--- config.mk ---
export PLATFORM = ihp-sg13g2
export DESIGN_NAME = dsp_equation_scheduler
export DESIGN_NICKNAME = d
export VERILOG_FILES = /design/src/rtl/dsp_equation_scheduler.sv
export SDC_FILE = /design/constraint.sdc
export NUM_CORES = 1
export LEC_CHECK = 0
export ABC_AREA = 1
export ABC_CLOCK_PERIOD_IN_PS = 2950
export BUFFER_PORTS_ARGS = -buffer_cell sg13g2_buf_2
export CAP_MARGIN = 25
export CORE_MARGIN = 18
export CORE_UTILIZATION = 50
export DETAILED_ROUTE_END_ITERATION = 16
export PLACE_DENSITY_LB_ADDON = 0.1
export SYNTH_ARGS = -nofsm -noshare
export SYNTH_HDL_FRONTEND = slang
export SYNTH_SLANG_ARGS = --single-unit
--- constraint.sdc ---
create_clock -name wb_clk -period 2.95 [get_ports wb_clk]
set_input_delay 0.59 -clock wb_clk [delete_from_list [all_inputs] [get_ports wb_clk]]
set_output_delay 0.59 -clock wb_clk [all_outputs]
set_load 0.01 [all_outputs]
--- src/rtl/dsp_equation_scheduler.sv ---
// Queues DSP equation commands and sequences them through the datapath registers.
// Each command gets a start pulse, then waits for done, abort or timeout, and its result is held until accepted.
//
// state     | meaning
// S_IDLE    | nothing running; leave when the command FIFO holds an entry
// S_LOAD    | pop head, register equation number and operands
// S_START   | one-cycle start strobe on dsp_input0_reg[31]
// S_WAIT    | count cycles until abort, done or timeout
// S_CAPTURE | hold result until result_ready
module dsp_equation_scheduler #(
  parameter int dw      = 32,
  parameter int DEPTH   = 4,
  parameter int TIMEOUT = 1024
) (
  input  logic          wb_clk,
  input  logic          wb_rst,
  input  logic          cmd_valid,
  output logic          cmd_ready,
  input  logic [7:0]    cmd_eq,
  input  logic [dw-1:0] cmd_arg0,
  input  logic [dw-1:0] cmd_arg1,
  output logic [dw-1:0] dsp_input0_reg,
  output logic [dw-1:0] dsp_input1_reg,
  output logic [dw-1:0] dsp_input2_reg,
  input  logic          done,
  input  logic [dw-1:0] dsp_output0_reg,
  input  logic          abort,
  output logic          result_valid,
  input  logic          result_ready,
  output logic [dw-1:0] result_data,
  output logic [7:0]    result_eq,
  output logic [1:0]    result_status,
  output logic          busy,
  output logic          irq
);

  localparam int AW = (DEPTH > 1) ? $clog2(DEPTH) : 1;
  localparam int CW = $clog2(DEPTH + 1);
  localparam int TW = (TIMEOUT > 1) ? $clog2(TIMEOUT) : 1;
  localparam logic [TW-1:0] TMAX = TW'(TIMEOUT - 1);

  typedef enum logic [2:0] {S_IDLE, S_LOAD, S_START, S_WAIT, S_CAPTURE} state_t;

  state_t state_q, state_d;

  logic [7:0]    fifo_eq [DEPTH];
  logic [dw-1:0] fifo_a0 [DEPTH];
  logic [dw-1:0] fifo_a1 [DEPTH];
  logic [AW-1:0] wr_ptr, rd_ptr;
  logic [CW-1:0] count;
  logic          full, empty, push, pop;

  logic [7:0]    eq_q, head_eq;
  logic          start_q;
  logic [TW-1:0] timer;
  logic          load_en, cap_en, accept, eq_ok;
  logic [1:0]    cap_status;
  logic [dw-1:0] cap_data;

  assign full      = (count == CW'(DEPTH));
  assign empty     = (count == '0);
  assign cmd_ready = !full;
  assign push      = cmd_valid && !full;
  assign head_eq   = fifo_eq[rd_ptr];
  assign eq_ok     = (head_eq >= 8'd1) && (head_eq <= 8'd3);
  assign busy      = (state_q != S_IDLE) || !empty;

  always_ff @(posedge wb_clk) begin
    if (push) begin
      fifo_eq[wr_ptr] <= cmd_eq;
      fifo_a0[wr_ptr] <= cmd_arg0;
      fifo_a1[wr_ptr] <= cmd_arg1;
    end
  end

  // Pop is only issued from LOAD, which is only entered with a non-empty FIFO.
  always_ff @(posedge wb_clk or posedge wb_rst) begin
    if (wb_rst) begin
      wr_ptr <= '0;
      rd_ptr <= '0;
      count  <= '0;
    end else begin
      if (push) wr_ptr <= wr_ptr + 1'b1;
      if (pop)  rd_ptr <= rd_ptr + 1'b1;
      if (push && !pop)      count <= count + 1'b1;
      else if (pop && !push) count <= count - 1'b1;
    end
  end

  always_ff @(posedge wb_clk or posedge wb_rst) begin
    if (wb_rst) state_q <= S_IDLE;
    else        state_q <= state_d;
  end

  always_comb begin
    state_d    = state_q;
    pop        = 1'b0;
    load_en    = 1'b0;
    cap_en     = 1'b0;
    cap_status = 2'b00;
    cap_data   = '0;
    accept     = 1'b0;
    case (state_q)
      S_IDLE:  if (!empty) state_d = S_LOAD;
      S_LOAD: begin
        pop     = 1'b1;
        load_en = 1'b1;
        if (eq_ok) begin
          state_d = S_START;
        end else begin
          state_d    = S_CAPTURE;
          cap_en     = 1'b1;
          cap_status = 2'b10;
        end
      end
      S_START: state_d = S_WAIT;
      S_WAIT: begin
        if (abort) begin
          state_d    = S_CAPTURE;
          cap_en     = 1'b1;
          cap_status = 2'b11;
        end else if (done) begin
          state_d  = S_CAPTURE;
          cap_en   = 1'b1;
          cap_data = dsp_output0_reg;
        end else if (timer == TMAX) begin
          state_d    = S_CAPTURE;
          cap_en     = 1'b1;
          cap_status = 2'b01;
        end
      end
      S_CAPTURE: begin
        if (result_ready) begin
          accept  = 1'b1;
          state_d = S_IDLE;
        end
      end
      default: state_d = S_IDLE;
    endcase
  end

  always_ff @(posedge wb_clk or posedge wb_rst) begin
    if (wb_rst) begin
      eq_q           <= '0;
      start_q        <= 1'b0;
      dsp_input1_reg <= '0;
      dsp_input2_reg <= '0;
      timer          <= '0;
      result_valid   <= 1'b0;
      result_data    <= '0;
      result_eq      <= '0;
      result_status  <= 2'b00;
      irq            <= 1'b0;
    end else begin
      start_q <= load_en && eq_ok;
      irq     <= accept;
      if (load_en) begin
        eq_q           <= head_eq;
        dsp_input1_reg <= fifo_a0[rd_ptr];
        dsp_input2_reg <= fifo_a1[rd_ptr];
      end else if (accept) begin
        eq_q <= '0;
      end
      if (state_q == S_START)     timer <= '0;
      else if (state_q == S_WAIT) timer <= timer + 1'b1;
      // A bad equation is captured straight from LOAD, before eq_q holds it.
      if (cap_en) begin
        result_valid  <= 1'b1;
        result_data   <= cap_data;
        result_status <= cap_status;
        result_eq     <= load_en ? head_eq : eq_q;
      end else if (accept) begin
        result_valid <= 1'b0;
      end
    end
  end

  always_comb begin
    dsp_input0_reg      = '0;
    dsp_input0_reg[7:0] = eq_q;
    dsp_input0_reg[31]  = start_q;
  end

endmodule

==> Word level (Yosys, flattened, before mapping) <==
Memory sizes are Yosys's and may differ from the RTL's. A register that Yosys moved wholly into a read port is not among the register bits.
Index checks and enable logic that the tools add are counted.
W data, S select, Z words.
{ "totals": {"word_cells": 83, "reg_bits": 73, "output_inout_bits": 142, "ramBits": 288, "memories": 3} }
{ "mem_list": {"columns": ["name", "words", "width", "rd", "rd_clocked_by_memory_dff", "write_ports", "line", "rtl"], "rows": [
  ["fifo_a0", 4, 32, 1, 1, 1, "47", "logic [dw-1:0] fifo_a0 [DEPTH];"],
  ["fifo_a1", 4, 32, 1, 1, 1, "48", "logic [dw-1:0] fifo_a1 [DEPTH];"],
  ["fifo_eq", 4, 8, 1, 0, 1, "46", "logic [7:0] fifo_eq [DEPTH];"]
]} }
{ "classes": {"muxes": 34, "order_cmp": 2, "n_eq_ne": 9, "addsub": 5, "reduce_logical": 18} }
{ "op_table": {"columns": ["cell", "n"], "rows": [
  ["$mux W32", 3],
  ["$mux W3", 8],
  ["$mux W8", 3],
  ["$mux W10", 2],
  ["$pmux W3 S5", 1],
  ["$mux W1", 13],
  ["$add A10 B1 Y10 const B", 1],
  ["$eq A10 B10 Y1 const B", 1],
  ["$ge A8 B1 Y1 const B", 1],
  ["$le A8 B2 Y1 const B", 1],
  ["$reduce_bool A2 Y1", 4],
  ["$eq A3 B2 Y1 const B", 2],
  ["$eq A3 B3 Y1 const B", 2],
  ["$logic_not A3 Y1", 2],
  ["$logic_and A1 B1 Y1", 5],
  ["$add A2 B1 Y2 const B", 2],
  ["$logic_not A1 Y1", 4],
  ["$mux W2", 2],
  ["$ne A2 B2 Y1 const B", 2],
  ["$ne A4 B4 Y1 const B", 1],
  ["$pmux W2 S2", 1],
  ["$add A3 B1 Y3 const B", 1],
  ["$eq A3 B1 Y1 const B", 1],
  ["$reduce_and A3 Y1", 1],
  ["other kinds (4)", 4]
]} }

==> Longest topological paths before layout <==
Gate-level depths: netlist (run 1).
{ "depth": {"word_depth": 7, "ltp_mapped": 14} }

==> Worst setup path before layout (run 1) <==
No wires, ideal clock.
{ "synth_path": {"kind": "input-to-reg", "start": "input port cmd_valid", "end": "memory fifo_a0[2][0]", "path_slack_ns": 1.672, "path_stages": 7, "required_ns": 2.823, "t_arrival_ns": 1.151, "path_buffers": 3, "cell_sequence": "nand2_2 > inv_1 > nand3_1 > buf_4 > buf_8 > buf_4 > o21ai_1"} }
{ "synth_via": {"elab_chain_cells": 3} }
{ "synth_rtl": {"columns": ["item", "line", "rtl"], "rows": [
  ["start: declaration", "17", "input logic cmd_valid,"],
  ["$logic_and A1 B1 Y1", "63", "assign push = cmd_valid && !full;"],
  ["$mux W1", "69", "if (push) begin"],
  ["$mux W1 (implied by the code)", "71", "fifo_a0[wr_ptr] <= cmd_arg0;"],
  ["end: declaration", "47", null]
]} }
Every way passes these cells.

==> Worst setup path after layout (run 1) <==
{ "layout_path": {"start": "register rd_ptr[0]", "end": "register result_data[22]"} }
{ "layout_via": {"elab_chain_cells": 5, "word_cells_on_any_way": 6} }
{ "layout_rtl": {"columns": ["item", "line", "rtl"], "rows": [
  ["start: declaration", "49", "logic [AW-1:0] wr_ptr, rd_ptr;"],
  ["start signal: assignment", "84", "if (pop) rd_ptr <= rd_ptr + 1'b1;"],
  ["$mem_v2 Z4 W8 *", null, null],
  ["$ge A8 B1 Y1 / $le A8 B2 Y1 (equally long branches)", "65", "assign eq_ok = (head_eq >= 8'd1) && (head_eq <= 8'd3);"],
  ["$logic_and A1 B1 Y1 *", "65", null],
  ["$mux W1 *", "108", "if (eq_ok) begin"],
  ["$pmux W1 S2 *", "103", "case (state_q)"],
  ["end signal: assignment", "169", "result_data <= cap_data;"],
  ["end: declaration", "30", "output logic [dw-1:0] result_data,"]
]} }
Every way passes the cells marked *; elsewhere a longest branch is shown, timed or not.
A chain may end at the register's enable or synchronous reset.

==> metrics list, run 1 <==
- Yosys cell types: 29
- At the pin with the least slew margin, the transition time is a little under 0.7 ns.
- Crit path max fanout: 8
* Clock net sink count: 425
- The via count of the first global-routing pass was between 15000 and 20000.
- Largest cells by area after synthesis: sg13g2_dfrbpq_1 60%, sg13g2_o21ai_1 13%, sg13g2_nand2_1 8.6%
- Sum of net half-perimeters after detailed placement: roughly 50000 microns
- At the worst endpoint, the arrival time is approximately 2.3 ns.
- Final-stage net count: around 2800
- The area growth from synthesis to layout is 19.93%.
- Clock slew seen by the registers of the worst setup and hold paths: 0.03 ns
- Max Clk Rate: ~0.5 GHz
- Max-cap violations in this run came to 0.
* Power per standard cell area: 526.6 nW/um^2
- By instance count, the cell type seen most on the critical path is sg13g2_buf_1.
- Post-cts sizing count: 0
* Standard-cell row count: just under 70
- For this run, the detailed router's first-pass iteration total came to 4.
- Across every metal layer, demand over resource in global routing totals 0.09227.
* Ys flop type: sg13g2_dfrbpq_1
- CTS built an H-tree with a depth of 3.
* Sequential-to-total area share from yosys stat: 0.5976
- Slowest stage cell on the critical path: sg13g2_dfrbpq_1
- At the end of routability-driven placement, the weighted congestion stood at just under 0.5.
- In this run the static leakage power is 1917 nW.
- Number of I/O port buffers: 228
- Clock tree from TritonCTS: done
- Largest registers ranked by flip-flop count: fifo_a0 x128, fifo_a1 x128
- Worst hold path class: reg2reg
- Counting flops and latches in the post-synthesis netlist gives ~430.
- In the synthesized netlist, the number of instances is a little over 2000.
- Startpoint type of the worst setup path: flip-flop
- Post-route DRC violation count: 0
- Clock Tree Buf Depth: 3
- Max Slew Vio Count: 0
- The commonest cells after synthesis are 503 x sg13g2_o21ai_1, 425 x sg13g2_dfrbpq_1, 411 x sg13g2_nand2_1.
* Peak supply drop: 6725 uV
- The die covers around 90000 sq um.
* Number of DRC markers after the initial detailed-route iteration: slightly above 600
* Total routed wirelength: approximately 64000 microns
* Total via count after detailed routing: around 15000
* Per-cell routed wire length: 23.97 microns
* Well tap count: 0
- TritonCTS Buffers: 63
- The first global-routing pass estimated 100600 microns of wire.
- Setup violations remaining at the end of the flow were counted as 0.
- Core footprint: 68730 sq um
- RSZ-0062 raised after global routing: false
- Area fraction of the dominant cell type after synthesis: 0.5976
- In the routed layout, each cell is associated on average with a via count of around 5.5.
- The clock reaches the later pin of the worst-skew pair after around 0.35 ns.
- After clock tree synthesis, the flow added hold-fix buffers numbering 0.
* # IOs: roughly 250
- In this run the mean area of a mapped cell was 17.26 sq um.
- Entering global routing, the biggest net connects 9 pins.
- STA puts the critical path data required time at roughly 3.2 ns.
* Cell Area, Synth: between 30000 and 40000 sq um
- Counting I/O delays and the setup requirement, the final critical path takes between 2 and 2.5 ns.
- Endpoint type of the worst setup path: flip-flop
- Crit path cell chain: inv_8 > buf_1 > buf_1 > nand2_1 > nand3_1 > nand2_1 > nand2_1 > nor2_2 > nand2_2 > nand2_2 > buf_1 > buf_1 > buf_1 > nand3_1 > nand2_1
- The count of nets left with antenna violations once routing finished came out at 0.
* Root Buffer Master: sg13g2_buf_8
* Post-CTS setup buffer count: 0
* Max-fanout violation count: 0
- The die is about 300 microns wide.
* Final Instance Area: around 42000 sq um
* Post-route setup TNS: 0 ns
- The initial utilization of the core area, before any placement, comes to 0.5069.
- Number of synthesis warnings: 1
- Summed over all layers, the global routing overflow is 0.
* ANT cells: 0
- Most instantiated library cell after synthesis: sg13g2_o21ai_1
* Largest area contributor in the synthesized netlist: sg13g2_dfrbpq_1
* Result of the run: finished clean
- The critical path in this run is classified as reg2reg.
* Number of hold violations in the final report: 0
* Number of antenna violations at the first check in global routing: 0
- The worst pin sits at a relative slew slack of 0.7301.
- The die is about 300 microns tall.
* Final period utilization: 0.6851
- Ratio of cells with drive above 1 in the final layout: 0.1274
- Final cell utilization of the core: 0.6080
- For this run, the slowest stage of the critical path takes roughly 0.3 ns.
* Clock skew after layout: between 0.01 and 0.015 ns
- Once placement finished, the instance area stood at 38980 sq um.
-- critical path: cells and delay by family, from the launching register on --
kind	cells	cell delay (ns)
buffers and inverters	6	0.94
and+or+nand+nor	9	0.66
DFF	1	0.30
-- routing by layer --
metal / vias up / wire [microns] / track usage
Metal3: 142 / 28530 / 0.1503
Metal2: 6646 / 35050 / 0.2261
Metal5: - / 15 / 0
Metal1: 7944 / - / -
Metal4: 2 / 769 / 0
-- kinds of logic after synthesis --
kind of cell	share of synthesized area
buf+inv	0.07889
simple gates	0.1381
other cells	0.0004166
mux	0.03385
compound gates	0.1487
xor+xnor	0.002500
flops	0.5976
-- per-stage QoR --
stage | setup slack, ns | power (W) | std cells | hold slack [ns]
5_1_grt | 0.7171 | 0.02320 | 2685 | 0.3006
6_report | 0.9288 | 0.02201 | 2685 | 0.2859
2_1_floorplan | 0.9563 | 0.01581 | 2328 | 0.2670
3_5_place_dp | 0.8684 | 0.01745 | 2618 | 0.2811
3_3_place_gp | 0.9067 | 0.01729 | 2618 | 0.2767
4_1_cts | 0.9034 | 0.02215 | 2685 | 0.2896
-- layout make-up --
type / instances / area [sq um]
clock buffer: 66 / 2798
clock inverter: 1 / 5.443
fill: 3636 / 26940
inverter: 171 / 956.2
multi-input combinational: 1262 / 11260
sequential: 425 / 20820
tie: 311 / 2257
timing repair buffer: 449 / 3692
-- where the power goes --
group	internal (W)	switching, W
logic	0.00217	0.00322
clock network	0.00301	0.00164
registers	0.0112	0.000804
total	0.0163	0.00567
-- final timing paths --
path / startpoint / endpoint / slack, ns / cells after the start
setup / recovery: rd_ptr[0]$_DFFE_PP0P_ / result_data[22]$_DFFE_PP0P_ / 0.93 / 15
hold / removal: fifo_a1[0][9]$_DFFE_PP_ / fifo_a1[0][9]$_DFFE_PP_ / 0.29 / 2
setup reg to reg: rd_ptr[0]$_DFFE_PP0P_ / result_data[22]$_DFFE_PP0P_ / 0.93 / 15
hold reg to reg: fifo_a1[0][9]$_DFFE_PP_ / fifo_a1[0][9]$_DFFE_PP_ / 0.29 / 2
max in group asynchronous: wb_rst / dsp_input1_reg[19]$_DFFE_PP0P_ / 1.62 / 5
min in group asynchronous: wb_rst / count[0]$_DFFE_PP0P_ / 0.57 / 2
-- placed cells by master, fill, tap and decap left out, drive strengths merged --
cell type / count
buf: 515
o21ai: 503
nand2: 441
dfrbpq: 425
tiehi: 288
inv: 172
nor2: 87
a21oi: 68
nand3: 66
mux2: 65
tielo: 23
nor2b: 10
nor3: 9
xnor2: 4
nand4: 3
xor2: 2
and2: 2
nand3b: 1
nor4: 1
Power figures use the tool's default switching activity.
==> inputs of run 2 (changes only) <==
--- a/config.mk
+++ b/config.mk
@@ -5,8 +5,8 @@
 export SDC_FILE = /design/constraint.sdc
 export NUM_CORES = 1
 export LEC_CHECK = 0
-export ABC_AREA = 1
-export ABC_CLOCK_PERIOD_IN_PS = 2950
+export ABC_AREA = 0
+export ABC_CLOCK_PERIOD_IN_PS = 1860
 export BUFFER_PORTS_ARGS = -buffer_cell sg13g2_buf_2
 export CAP_MARGIN = 25
 export CORE_MARGIN = 18
==> constraint.sdc (replaced) <==
create_clock -name wb_clk -period 1.86 [get_ports wb_clk]
set_input_delay 0.372 -clock wb_clk [delete_from_list [all_inputs] [get_ports wb_clk]]
set_output_delay 0.372 -clock wb_clk [all_outputs]
set_load 0.01 [all_outputs]
==> metrics list, run 2 <==
- The number of routed nets with antenna violations was 0 (unchanged).
- 1st-pass router iterations: 4 (unchanged)
* Congestion Overflow GR: 0 (unchanged)
* Share of total power in combinational logic: 0.256 (+0.011)
- The final-layout setup total negative slack came to 0 ns (unchanged).
- The kind of cell with the highest combined delay along the critical path is simple AND/OR/NAND/NOR gates.
- The average size of a mapped cell came to 27.86 sq um (+61%).
* Largest area contributor in the synthesized netlist: sg13g2_dfrbpq_1
- Total Die Area: 87280 sq um (-3.0%)
- Most instantiated library cell after synthesis: sg13g2_dfrbpq_1
- The area of the core is 66500 sq um (-3.2%).
- The timing-limited maximum frequency came to 0.5857 GHz (+18%).
- The power per standard cell area was 894.2 nW/um^2 (+70%).
- The fraction of layout cells with a size suffix above 1 is 0.1857 (+0.05833).
- Slowest stage cell on the critical path: sg13g2_dfrbpq_1
* H-Tree Depth: 3 (unchanged)
- After synthesis, the cell types taking the most area are sg13g2_dfrbpq_1 62%, sg13g2_mux2_1 19%, sg13g2_mux4_1 7.9%.
- The tap cell count was 0 (unchanged).
- Setup repair after global routing left no endpoint under its margin.
- Startpoint type of the worst setup path: flip-flop
- Area fraction of the dominant cell type after synthesis: 0.6187 (+0.02114)
* Reported max-cap violation count: 0 (unchanged)
* Peak supply drop: 10120 uV (+51%)
- The post-detailed-route via-to-cell ratio was 5.723 (+4.3%).
* Layout overhead on the synthesized area: 21.00%
* Number of I/O port buffers: 228 (unchanged)
* Placer's final routability congestion estimate: 0.5242 (+8.1%)
- The via count was 10570 (-28%).
- The post-synthesis register bit count came to 425 (unchanged).
* Crit path cell chain: mux4_1 > nor4_2 > nand4_1 > buf_2 > and2_1 > a221oi_1
* Psw: 0.007544 W (+33%)
* Metal2 wire length: 30770 microns (-12%)
- DR WL Metal3: 26410 microns (-7.4%)
- Post-route DRC violation count: 0 (unchanged)
* Switching share of power: 0.2072 (-0.05026)
- The later-pin clock latency in the skew report came to 0.34 ns (about the same).
- Starting utilization of the core area: 0.5060 (-0.0008999)
- Post-layout minimum cycle time: 1.707 ns (-0.3138 ns)
- Leaving out fill and tap cells, the most frequent cell in the layout is sg13g2_dfrbpq_1.
- The number of antenna repair diodes came to 0 (unchanged).
- Clk pwr share: 0.201 (-0.010)
- The run finished with clean final reports.
* Internal power of the cells: 0.02886 W (+77%)
- The routed wire length on Metal4 is 322 microns (-58%).
- Final-stage net count: 1955 (-30%)
- The remaining max-slew budget at the tightest pin was 0.8259 (+0.09574).
* Global-route wire length before repair: 88030 microns (-13%)
- The total number of clock tree sinks is 425 (unchanged).
- The placement-stage cell area is 37870 sq um (-2.9%).
- The average wire per standard cell came to 31.14 microns (+30%).
- The most used flip-flop cell after synthesis is sg13g2_dfrbpq_1.
* Final Instance Area: 40720 sq um (-2.6%)
* Endpoint type of the worst setup path: flip-flop
* Max Slew Vio Count: 0 (unchanged)
* Largest net degree at the start of global routing: 9 (unchanged)
- Data required time of the critical path: 2.05 ns (-1.13 ns)
- The count of endpoints failing hold in the final timing report is 0 (unchanged).
* TritonCTS Buffers: 63 (unchanged)
* Final period utilization: 0.9180 (+0.2328)
* Worst Path Arrival: 1.90 ns (-0.35 ns)
- The tree is rooted in a sg13g2_buf_8.
- Critical path class: reg2reg
* Leak Pwr: 1929 nW (+0.66%)
* Hold_buf cts: 0 (unchanged)
- The number of buffers and inverters on the critical path came to 1 (-5).
- Largest registers ranked by flip-flop count: fifo_a0 x128, fifo_a1 x128
- Sequential-to-total area share from yosys stat: 0.6187 (+0.02114)
* Part of the power in registers: 0.543 (about the same)
- The longest individual stage delay on the worst path is 0.34 ns (+0.04 ns).
* Cell Area, Synth: 33650 sq um (-3.4%)
* Most frequent cells in the layout: 425 x sg13g2_dfrbpq_1, 359 x sg13g2_mux2_1, 288 x sg13g2_tiehi
- The highest layer touched by signal routing is Metal4.
- The total routing resource utilization after global routing was 0.08497 (-0.007299).
- Max-fanout violation count: 0 (unchanged)
- The highest net fanout along the worst path was 8 (unchanged).
- The slew at the pin with the worst max-slew slack came to 0.4366 ns (-0.2401 ns).
* Clock slew seen by the registers of the worst setup and hold paths: 0.03 ns (about the same)
- The number of standard cells after synthesis is 1208 (-40%).
- The total wire length after detailed routing was 57510 microns (-11%).
- Register-to-register setup slack: 0.15 ns (-0.78 ns)
* Hold_ws: 0.1961 ns (-0.08988 ns)
- Standard-cell row count: 68 (-1.4%)
* Number of synthesis warnings: 1 (unchanged)
- Number of antenna violations at the first check in global routing: 0 (unchanged)
- Clock Tree Buf Depth: 3 (unchanged)
* Clock skew after layout: 0.01164 ns (+0.0009874 ns)
- Vias in the first global route: 11896 (-22%)
- Placed instance count: 1776 (-32%)
- The die span in x was 295.4 microns (-1.5%).
- The sum of net half-perimeters after detailed placement is 44200 microns (-12%).
- In this run the worst hold path is classified as in2reg.
- TritonCTS built the clock tree.
* Vertical extent of the die: 295.4 microns (-1.5%)
* # IOs: 252 (unchanged)
- The commonest cells after synthesis are 425 x sg13g2_dfrbpq_1, 359 x sg13g2_mux2_1, 70 x sg13g2_mux4_1.
* Number of standard cells in the final layout excluding fillers: 1847 (-31%)
- The distinct cell type count after synthesis was 34 (+17%).
* Final count of negative-setup-slack endpoints: 0 (unchanged)
* Number of DRC markers after the initial detailed-route iteration: 497 (-19%)
## run 2: cell count changes after synthesis, sizes merged, moves of 41 or more
cell	delta
a21o	+41
inv	-137
mux2	+294
nor2	-64
o21ai	-480
mux4	+70
nand2	-426
nand3	-54
buf	-50
a21oi	-64
## run 2: area by class of cell
class / count / area [sq um]
clock buffer: 66 / 2798
clock inverter: 1 / 5.443
fill: 3108 / 25780
inverter: 34 / 194.1
multi-input combinational: 638 / 11310
sequential: 425 / 20820
tie: 311 / 2257
timing repair buffer: 372 / 3335
## run 2: cell families after synthesis
logic type,synth area share
AO/OA/AOI/OAI,0.02969
XOR/XNOR,0.003019
buffers and inverters,0.04486
flip-flops,0.6187
multiplexers,0.2728
other,0.0004313
AND/OR/NAND/NOR,0.03046
## run 2: worst paths after layout
kind                                          startpoint                            end  cells after the start
worst max-delay path               rd_ptr[0]$_DFFE_PP0P_       result_eq[2]$_DFFE_PP0P_                      6
worst min-delay path                        result_ready         state_q[2]$_DFFE_PP0P_                      2
worst max register to register     rd_ptr[0]$_DFFE_PP0P_       result_eq[2]$_DFFE_PP0P_                      6
worst min register to register  result_valid$_DFFE_PP0P_       result_valid$_DFFE_PP0P_                      2
max in group asynchronous                         wb_rst            eq_q[7]$_DFFE_PP0P_                      4
min in group asynchronous                         wb_rst  dsp_input2_reg[3]$_DFFE_PP0P_                      2
## run 2: through the flow
step | util | worst slack, ns | power (W)
final | 0.6123 | 0.1526 | 0.03641
after global routing | 0.6123 | 0.008051 | 0.03803
after CTS | 0.6116 | 0.05918 | 0.03667
after detailed placement | 0.5694 | 0.07773 | 0.02931
after global placement | 0.5694 | 0.1177 | 0.02911
after floorplan | - | 0.08434 | 0.02685
## run 2: per-layer routing
metal | track usage | up-vias
Metal5 | 0 | -
Metal4 | 0 | 0
Metal3 | 0.1426 | 57
Metal2 | 0.2033 | 4798
Metal1 | - | 5715
## run 2: worst reg2reg max path, delay by kind of cell (launching register included)
family                 cells  stage delay, ns
and+or+nand+nor            3            0.55
DFF                        1            0.34
muxes                      1            0.33
AOI/OAI and AO/OA          1            0.18
buffers and inverters      1            0.16
## run 2: what timing repair did
| action | in CTS | in global routing |
|---|---|---|
| gates resized for setup | 0 | 1 |
| hold endpoints to repair | 0 | 0 |
| setup endpoints to repair | 0 | 58 |
| setup buffers | 0 | 4 |
## run 2: power by group through the flow
stage	registers, W	clock network, W	logic [W]
2_1_floorplan	0.0194	0	0.00745
3_3_place_gp	0.0199	0	0.00925
3_5_place_dp	0.0199	0	0.00941
4_1_cts	0.0198	0.00742	0.00944
5_1_grt	0.0201	0.00774	0.0102
6_report	0.0198	0.00732	0.00934
==> inputs of run 3 (changes only) <==
==> constraint.sdc (replaced) <==
create_clock -name wb_clk -period 1.86 [get_ports wb_clk]
set_input_delay 0.465 -clock wb_clk [delete_from_list [all_inputs] [get_ports wb_clk]]
set_output_delay 0.465 -clock wb_clk [all_outputs]
set_load 0.01 [all_outputs]
==> metrics list, run 3 (synthesized netlist as in run 2, its figures left out) <==
* Post-route DRC violation count: 0 (unchanged)
- Worst slew margin relative to its limit: 0.8228 (-0.003085)
* Largest registers ranked by flip-flop count: fifo_a0 x128, fifo_a1 x128
- The worst-case reg-to-reg path depth came to 5 (-1).
- Final cell utilization of the core: 0.6134 (+0.001092)
* Final period utilization: 0.9098 (-0.008198)
- The area of the core is 66500 sq um (unchanged).
- Register-to-register setup slack: 0.17 ns (+0.02 ns)
- Largest net degree at the start of global routing: 9 (unchanged)
- Number of DRC markers after the initial detailed-route iteration: 403 (-19%)
- STA classifies the critical path endpoint as a flip-flop.
- The quantity of hold-fixing buffers added after cts was 0 (unchanged).
- Most common library cell in the layout ignoring fill and taps: sg13g2_dfrbpq_1
- The count of endpoints failing hold in the final timing report was 0 (unchanged).
- The required time at the endpoint of the critical path is 2.08 ns (+0.03 ns).
* Final count of negative-setup-slack endpoints: 0 (unchanged)
- RSZ-0062 raised after global routing: false
* Routed length on Metal4: 365 microns (+13%)
* WHS Path Cells: 2 (unchanged)
* Power per standard cell area: 893.0 nW/um^2 (-0.14%)
- The CTS buffer count is 63 (unchanged).
* Routed Antenna Nets: 0 (unchanged)
- Per-cell routed wire length: 30.99 microns (-0.47%)
- The chip height is 295.4 microns (unchanged).
- Hold_ws: 0.2783 ns (+0.08221 ns)
- Starting utilization of the core area: 0.5060 (unchanged)
- The maximum root-to-sink buffer count came to 3 (unchanged).
- DR WL Metal3: 26460 microns (+0.18%)
- The number of antenna repair diodes came to 0 (unchanged).
* Root Buffer Master: sg13g2_buf_8
- H-Tree Depth: 3 (unchanged)
- The total routing resource utilization after global routing is 0.08533 (+0.0003656).
- Die boundary width: 295.4 microns (unchanged)
* # IOs: 252 (unchanged)
* Layout overhead on the synthesized area: 21.21%
- The startpoint identified for the worst hold timing path is result_ready.
* Final-stage net count: 1962 (+0.36%)
- The startpoint identified for the worst register-to-register timing path is rd_ptr[0]$_DFFE_PP0P_.
* Total routed wirelength: 57460 microns (about the same)
* Worst-Skew Late Latency: 0.35 ns (about the same)
- Reported max-cap violation count: 0 (unchanged)
- The worst setup path is of the reg2reg kind.
- The global-route congestion overflow total was 0 (unchanged).
* Worst hold path class: in2reg
- The initial antenna violation count is 0 (unchanged).
- The sum of net half-perimeters after detailed placement came to 43870 microns (-0.74%).
- Post-layout minimum cycle time: 1.692 ns (-0.01525 ns)
- Clock slew seen by the registers of the worst setup and hold paths: 0.03 ns (about the same)
* Number of I/O port buffers: 228 (unchanged)
- The die area was 87280 sq um (unchanged).
- Leak Pwr: 1922 nW (-0.40%)
* 1st-pass router iterations: 5 (+1)
- The path with the worst hold slack has its endpoint at state_q[2]$_DFFE_PP0P_.
- The total number of clock tree sinks was 425 (unchanged).
- Sequential cell area: 20820 sq um (about the same)
- Metal2 wire length: 30630 microns (-0.46%)
* Standard-cell row count: 68 (unchanged)
- The timing-limited maximum frequency was 0.5910 GHz (+0.90%).
- The run finished with clean final reports.
- Pre-CTS worst setup slack: -0.004060 ns (-0.08179 ns)
- Max Slew Vio Count: 0 (unchanged)
* Well tap count: 0 (unchanged)
- The count of fill cells added during filler insertion was 3111 (+0.097%).
- Placer's final routability congestion estimate: 0.5217 (-0.48%)
- The via count of the first global-routing pass came to 11903 (+0.059%).
- Reg2Reg Capture Point: dsp_input2_reg[12]$_DFFE_PP0P_
- Ratio of cells with drive above 1 in the final layout: 0.1872 (+0.001456)
* Clock skew after layout: 0.01234 ns (+0.0007035 ns)
- Vias per inst: 5.715 (-0.14%)
- Overall power: 0.03642 W (about the same)
* Startpoint type of the worst setup path: flip-flop
- Worst Setup SP: rd_ptr[0]$_DFFE_PP0P_
- Most frequent cells in the layout: 423 x sg13g2_dfrbpq_1, 359 x sg13g2_mux2_1, 288 x sg13g2_tiehi
- TritonCTS built the clock tree.
- Max-fanout violation count: 0 (unchanged)
* Slew at the pin closest to its max-slew limit: 0.4443 ns (+0.007735 ns)
- The maximum vdd drop came to 12400 uV (+23%).
- Worst setup margin: 0.1678 ns (+0.01525 ns)
- The arrival time reported for the critical path endpoint came to 1.91 ns (about the same).
- Crit path max fanout: 8 (unchanged)
- The via count was 10595 (+0.24%).
* Post-CTS setup buffer count: 0 (unchanged)
* Area taken by multi-input logic gates: 11310 sq um (unchanged)
- The global-route wire length before repair was 87920 microns (-0.12%).
run 3: cell types whose count changed in the layout (fill, tap and decap cells not counted), sizes merged:
cell,change
buf,+7
run 3: how the worst max path moves through the flow:
stage | cells past startpoint | end | slack, ns
final | 5 | dsp_input2_reg[12]$_DFFE_PP0P_ | 0.17
after CTS | 9 | result_data[31]$_DFFE_PP0P_ | 0.08
after global routing | 8 | fifo_a0[3][28]$_DFFE_PP_ | 0.03
after detailed placement | 9 | result_data[31]$_DFFE_PP0P_ | -0.004
after global placement | 5 | dsp_input2_reg[16]$_DFFE_PP0P_ | 0.06
after floorplan | 9 | result_data[0]$_DFFE_PP0P_ | 0.54
run 3: what timing repair did:
| item | CTS | global route |
|---|---|---|
| resized for setup | 2 | 2 |
| cloned | 0 | 0 |
| endpoints found under the setup margin | 13 | 12 |
| pin swaps | 0 | 1 |
run 3: where the power goes:
part / internal [W] / switching (W) / total [W]
clock network: 0.00478 / 0.00258 / 0.00735
registers: 0.0182 / 0.00150 / 0.0197
logic: 0.00585 / 0.00350 / 0.00935
run 3: layout make-up:
cell class                      count  area share
Clock buffer                       66     0.06859
Clock inverter                      1   0.0001334
Inverter                           34    0.004849
Multi-Input combinational cell    638      0.2772
Sequential cell                   425      0.5105
Tie cell                          311     0.05534
Timing Repair Buffer              379     0.08336
run 3: per-layer routing:
layer	track usage	share of wire
Metal2	0.2019	0.53
Metal3	0.1449	0.46
Metal4	0	0.0064
Metal5	0	0
run 3: worst max-delay path, cell delays in order (launching register included):
cell             delay [ns]
sg13g2_dfrbpq_2        0.26
sg13g2_buf_2           0.15
sg13g2_buf_1           0.26
sg13g2_buf_1           0.43
sg13g2_mux4_1          0.34
sg13g2_mux2_1          0.12
run 3: per-stage QoR:
| step | cells | setup TNS (ns) | cell area [sq um] |
|---|---|---|---|
| 2_1_floorplan | 1517 | 0 | 35900 |
| 3_3_place_gp | 1786 | 0 | 37970 |
| 3_5_place_dp | 1787 | -0.005214 | 37980 |
| 4_1_cts | 1854 | 0 | 40790 |
| 5_1_grt | 1854 | 0 | 40790 |
| 6_report | 1854 | 0 | 40790 |
